**src/rtl/mips_pkg.sv**
```systemverilog
// mips_pkg: shared word width, NOP encoding and fetch FSM state type
package mips_pkg;
    localparam int WORD_W = 32;
    localparam logic [WORD_W-1:0] NOP = 32'h0000_0000;
    typedef enum logic [1:0] {IDLE, WAIT, RESP} state_t;
endpackage

```
**src/rtl/imem_array.sv**
```systemverilog
// imem_array: instruction storage with one synchronous write port and one combinational read port
module imem_array #(
    parameter int W     = 32,
    parameter int DEPTH = 64,
    parameter int IW    = $clog2(DEPTH)
) (
    input  logic          clk,
    input  logic          wr_en,
    input  logic [IW-1:0] wr_idx,
    input  logic [W-1:0]  wr_data,
    input  logic [IW-1:0] rd_idx,
    output logic [W-1:0]  rd_data
);
    logic [W-1:0] mem [DEPTH];
    // write port; a register sampling rd_data on this same edge still captures the old word
    always_ff @(posedge clk)
        if (wr_en) mem[wr_idx] <= wr_data;
    assign rd_data = mem[rd_idx];
endmodule

```
**src/rtl/instr_mem_resp.sv**
```systemverilog
// instr_mem_resp: instruction memory with fixed-latency valid/ready fetch response and boot-load write port
// Optional fault detection (misaligned / out-of-range fetch) is enabled by defining IMEM_ERR_CHECK_EN.
module instr_mem_resp
    import mips_pkg::*;
#(
    parameter int N       = WORD_W,
    parameter int DEPTH   = 64,
    parameter int LATENCY = 2
) (
    input  logic         clk,
    input  logic         reset_n,
    input  logic         req_valid,
    input  logic [N-1:0] req_addr,
    output logic         req_ready,
    output logic         rsp_valid,
    input  logic         rsp_ready,
    output logic [N-1:0] rsp_instr,
    output logic         rsp_err,
    input  logic         wr_en,
    input  logic [N-1:0] wr_addr,
    input  logic [N-1:0] wr_data
);
    localparam int IW = $clog2(DEPTH);

    state_t       state, state_nx;
    logic [2:0]   cnt;
    logic [N-1:0] addr_q;
    logic [N-1:0] rd_data;
    logic [N-3:0] wr_word, rd_word;
    logic         wr_ok, rd_err, unused_bits;

    assign wr_word     = wr_addr[N-1:2];
    assign rd_word     = addr_q[N-1:2];
    assign wr_ok       = (wr_word >> IW) == '0;
    assign unused_bits = ^{wr_addr[1:0], addr_q};

`ifdef IMEM_ERR_CHECK_EN
    assign rd_err = (addr_q[1:0] != 2'b00) || ((rd_word >> IW) != '0);
`else
    assign rd_err = 1'b0;
`endif

    imem_array #(.W(N), .DEPTH(DEPTH)) u_array (
        .clk    (clk),
        .wr_en  (wr_en && wr_ok),
        .wr_idx (wr_word[IW-1:0]),
        .wr_data(wr_data),
        .rd_idx (rd_word[IW-1:0]),
        .rd_data(rd_data)
    );

    // state register
    always_ff @(posedge clk or negedge reset_n)
        if (!reset_n) state <= IDLE;
        else state <= state_nx;

    // next state and handshake outputs
    always_comb begin
        req_ready = state == IDLE;
        rsp_valid = state == RESP;
        state_nx  = (state == IDLE && req_valid) ? WAIT :
                    (state == WAIT && cnt == 3'd0) ? RESP :
                    (state == RESP && rsp_ready) ? IDLE : state;
    end

    // latch the fetch address, run the latency counter and capture the response
    always_ff @(posedge clk or negedge reset_n)
        if (!reset_n) begin
            cnt       <= 3'd0;
            addr_q    <= '0;
            rsp_instr <= N'(NOP);
            rsp_err   <= 1'b0;
        end else begin
            if (state == IDLE && req_valid) begin
                addr_q <= req_addr;
                cnt    <= 3'(LATENCY - 1);
            end else if (state == WAIT && cnt != 3'd0) begin
                cnt <= cnt - 3'd1;
            end
            if (state == WAIT && cnt == 3'd0) begin
                rsp_err   <= rd_err;
                rsp_instr <= rd_err ? N'(NOP) : rd_data;
            end
        end
endmodule
```
**config.mk**
```make
export PLATFORM = ihp-sg13g2
export DESIGN_NAME = instr_mem_resp
export DESIGN_NICKNAME = d
export VERILOG_FILES = /design/src/rtl/mips_pkg.sv /design/src/rtl/imem_array.sv /design/src/rtl/instr_mem_resp.sv
export SDC_FILE = /design/constraint.sdc
export NUM_CORES = 2
export LEC_CHECK = 0
export ABC_AREA = 1
export BUFFER_PORTS_ARGS = -buffer_cell sg13g2_buf_2
export CELL_PAD_IN_SITES_DETAIL_PLACEMENT = 0
export CELL_PAD_IN_SITES_GLOBAL_PLACEMENT = 1
export CORE_UTILIZATION = 50
export CTS_CLUSTER_DIAMETER = 120
export CTS_CLUSTER_SIZE = 6
export DETAILED_ROUTE_END_ITERATION = 8
export GPL_ROUTABILITY_DRIVEN = 0
export PLACE_DENSITY_LB_ADDON = 0.12
export SLEW_MARGIN = 20
export SYNTH_ARGS = -nofsm -noshare
export SYNTH_HDL_FRONTEND = slang
export SYNTH_SLANG_ARGS = --single-unit
```
**constraint.sdc**
```tcl
create_clock -name clk -period 1.5 [get_ports clk]
set_input_delay 0 -clock clk [delete_from_list [all_inputs] [get_ports clk]]
set_output_delay 0 -clock clk [all_outputs]
set_load 0.02 [all_outputs]
```
==> metrics.log <==
INFO  metric tritoncts = done
INFO  metric setup_viol_count_final = 38
INFO  metric clock_network_fraction_of_design_power = 0.459
INFO  metric total_count_of_max_transition_violations_in_the_final_report = 0
INFO  metric detail_route.drc_violations = 0
INFO  metric ant_nets = 0
INFO  metric synthesis.area_per_instance = around 16 um2
INFO  metric core.rowCount = 162
INFO  metric worst_path_most_repeated_cell = sg13g2_nand3_1
INFO  metric timing.max_cap.violations = 0
INFO  metric post_synthesis_cell_type_with_the_largest_combined_area = sg13g2_dfrbpq_1
INFO  metric pin_count = 136
INFO  metric grt_max_degree = 17
INFO  metric syn_inst = about 12000
INFO  metric drt_pre_antenna_iters = 5
INFO  metric route.detailed.vias_per_inst = approximately 5.9
INFO  metric fp.dieArea = 0.424 mm2
INFO  metric leakage = 9910 nW
INFO  metric synth_area = 0.190 mm2
INFO  metric grt_antenna_before_repair = 3
INFO  metric track_usage = 0.145
INFO  metric vdd_drop_max = roughly 36 mV
INFO  metric post_synthesis_cell_type_count = 30
INFO  metric cts.clk_slew.worst_paths = around 0.020 ns
INFO  metric route.layer.metal2.wl = ~250000 um
INFO  metric final.setup_skew = roughly 0.021 ns
INFO  metric flip_flop_and_latch_count_after_synthesis = 2091
INFO  metric switching_power_of_the_nets = approximately 22 mW
INFO  metric drive_gt1_frac = 0.145
INFO  metric timing.setup.tns = -6.75 ns
INFO  metric clk_root_buffer_cell = sg13g2_buf_16
INFO  metric violations = fanout limit, setup timing
INFO  metric finalWorstSetupSlack = -0.292 ns
INFO  metric status = finished with violations
INFO  metric maximum_root_to_sink_buffer_count = 4
INFO  metric syn_to_final_growth = 30.3%
INFO  metric metal3_wl_post_dr = roughly 220000 um
INFO  metric drt_first_iter_violations = roughly 6000
INFO  metric final_min_period_over_clock_period = 1.19
INFO  metric taps = 0
INFO  metric average_routed_wire_per_standard_cell = between 30 and 40 um
INFO  metric final_core_area_utilization = 0.656
INFO  metric power_density_relative_to_cell_area = 572 mW/mm2
INFO  metric htree_levels = 6
INFO  metric design.final.nets = 16000
INFO  metric placed_cells = ~15000
INFO  metric power_switching_share = 0.152
INFO  metric synthFlopType = sg13g2_dfrbpq_1
INFO  metric internal_power = 120 mW
INFO  metric finalWorstPathRequiredPeriod = roughly 1.8 ns
INFO  metric cts-buffers-inserted = 430
INFO  metric yosys-top-cells-area = sg13g2_dfrbpq_1 54%, sg13g2_nand2_1 13%, sg13g2_o21ai_1 12%
INFO  metric postRouteWirelength = 491000 um
INFO  metric final_cell_count_no_fill = around 16000
INFO  metric timing.critical_path.slowest_stage_cell = sg13g2_nand3_1
INFO  metric worstHoldPathType = primary input to flop
INFO  metric final-hold-violation-count = 0
INFO  metric start_kind = flop
INFO  metric pwr-share-comb = 0.014
INFO  metric drv_fanout = 1
INFO  metric first_pass_grt_wire_length = 716000 um
INFO  metric metal4_wirelength = around 26000 um
INFO  metric timing_worst_setup_path_type = flop to flop
INFO  metric slew_headroom = 0.800
INFO  metric maxUsedRoutingLayer = Metal5
INFO  metric timing.critical_path.required = ~1.9 ns
INFO  metric tritoncts_sink_count = between 2000 and 2500
INFO  metric global_route.overflow_total = 0
INFO  metric design_power_total = between 100 and 150 mW
INFO  metric clock_network_latency_to_the_later_pin_of_the_worst_skew_pair = about 0.47 ns
INFO  metric achievable-frequency = between 500 and 600 MHz
INFO  metric vias = approximately 94000
INFO  metric critical_path.endpoint_type = flop
INFO  metric critPathArrivalTime = ~2.1 ns
INFO  metric crit_chain = buf_8 -> buf_4 -> buf_8 -> buf_1 -> nand3_1 -> nand3_1 -> buf_4 -> nand3_1 -> nand3_1 -> nand3_1 -> nand2_2 -> nand2_2 -> nand2_1
INFO  metric path_max_fanout = 8
INFO  metric die_extent_in_y = roughly 650 um
INFO  metric max_stage_delay = 0.27 ns
INFO  metric port_buffers = ~110
INFO  metric sequential_cell_fraction_of_total_power = 0.527
INFO  metric grt_setup_unrepaired = yes
INFO  metric first_global_vias = ~92000
INFO  metric place.detailed.hpwl = about 380000 um
INFO  metric synth.yosys.warnings = 1
INFO  metric synth_sequential_area_ratio = 0.539
INFO  metric core_area = between 0.3 and 0.4 mm2
INFO  metric starting_utilization_of_the_core_area = 0.503
INFO  metric floorplan.die.width = around 650 um
INFO  metric yosysTopAreaCellShare = 0.539
INFO  metric tightestPinTransition = 0.502 ns
[registers in the layout, summed over array words and instances, names as in the netlist]
signal	flops
u_array.mem	2048
rsp_instr	32
addr_q	6
cnt	3
state	2
[layout make-up]
| class | count | area (um2) |
|---|---|---|
| inverter | 621 | 3520 |
| clock buffer | 466 | 21100 |
| sequential | 2091 | 102000 |
| multi-input combinational | 8110 | 68000 |
| tie | 2049 | 14900 |
| fill | 18500 | 130000 |
| antenna | 2 | 10.9 |
| timing repair buffer | 2576 | 37400 |
[worst max-delay path: cells and delay by family (launching register included)]
kind                   cells  cell delay, ns
buffers and inverters      5            0.57
DFF                        1            0.24
and+or+nand+nor            8            0.85
[placed cells by master, fill, tap and decap left out, types with 109 or more instances in the layout]
cell                n
sg13g2_a21oi_1    396
sg13g2_buf_1      863
sg13g2_buf_16     624
sg13g2_buf_2      521
sg13g2_buf_4      517
sg13g2_buf_8      447
sg13g2_dfrbpq_1  2088
sg13g2_inv_1      595
sg13g2_nand2_1   3250
sg13g2_nand2b_1   242
sg13g2_nand3_1   1458
sg13g2_nor2_1     109
sg13g2_o21ai_1   2421
sg13g2_tiehi     2048
[cells in the mapped netlist, types with 2 or more instances]
cell type and count:
sg13g2_nand2_2 64, sg13g2_nand2_1 3286, sg13g2_a21o_1 2, sg13g2_inv_1 598, sg13g2_inv_8 2, sg13g2_inv_4 14, sg13g2_buf_1 375, sg13g2_nand3_1 1458
sg13g2_inv_2 7, sg13g2_buf_4 339, sg13g2_nor3_1 36, sg13g2_nor4_2 3, sg13g2_buf_2 291, sg13g2_o21ai_1 2421, sg13g2_buf_8 168, sg13g2_nor3_2 4
sg13g2_nor2b_1 12, sg13g2_dfrbpq_1 2091, sg13g2_buf_16 44, sg13g2_nor2_2 25, sg13g2_nor2_1 110, sg13g2_nand2b_1 243, sg13g2_nand3b_1 10, sg13g2_a21oi_1 432
[worst paths after layout]
check / depth (start not counted) / slack, ns / end / startpoint
min: 7 / 0.12 / u_array.mem[55][0]$_DFFE_PP_ / wr_en
max: 13 / -0.29 / rsp_instr[15]$_DFFE_PN0P_ / addr_q[2]$_DFFE_PN0P_
min reg2reg: 2 / 0.28 / u_array.mem[18][7]$_DFFE_PP_ / u_array.mem[18][7]$_DFFE_PP_
min in group asynchronous: 3 / 0.39 / addr_q[3]$_DFFE_PN0P_ / reset_n
max reg2reg: 13 / -0.29 / rsp_instr[15]$_DFFE_PN0P_ / addr_q[2]$_DFFE_PN0P_
max in group asynchronous: 4 / 0.86 / addr_q[5]$_DFFE_PN0P_ / reset_n
[power by group through the flow]
| stage | combinational, mW | clock (mW) | sequential, mW |
|---|---|---|---|
| after CTS | 1.87 | 64.9 | 74.5 |
| after floorplan | 1.00 | 0 | 75.1 |
| after global placement | 1.75 | 0 | 75.1 |
| final | 1.99 | 65.0 | 74.5 |
| after global routing | 2.21 | 67.2 | 74.5 |
| after detailed placement | 1.75 | 0 | 75.1 |
[metrics by stage]
step	hold slack [ns]	cell area (um2)	worst slack, ns
global route	0.000968	247000	-0.443
detailed placement	0.187	221000	-0.942
finish	0.123	247000	-0.292
floorplan	0.0970	205000	0.261
global placement	0.187	221000	-0.553
CTS	0.0000276	245000	-0.283
[layer usage]
layer   GRT usage  up-vias
Metal1          -    47000
Metal2      0.344    44000
Metal3      0.235     2950
Metal4    0.00897       46
Metal5   0.000412        -
[what timing repair did]
item | in CTS | in global routing
pin swaps | 130 | 171
setup buffers | 26 | 31
endpoints found under the hold margin | 538 | 1
hold buffers | 70 | 1
setup endpoints to repair | 32 | 224
resized for setup | 257 | 208
[logic make-up after synthesis]
logic type,count (synthesis),share of synthesized area
compound gates,2855,0.136
buf+inv,1838,0.104
flops,2091,0.539
other cells,2,0.0000764
simple gates,5255,0.220
No activity file was read; power rests on OpenSTA's default activity.
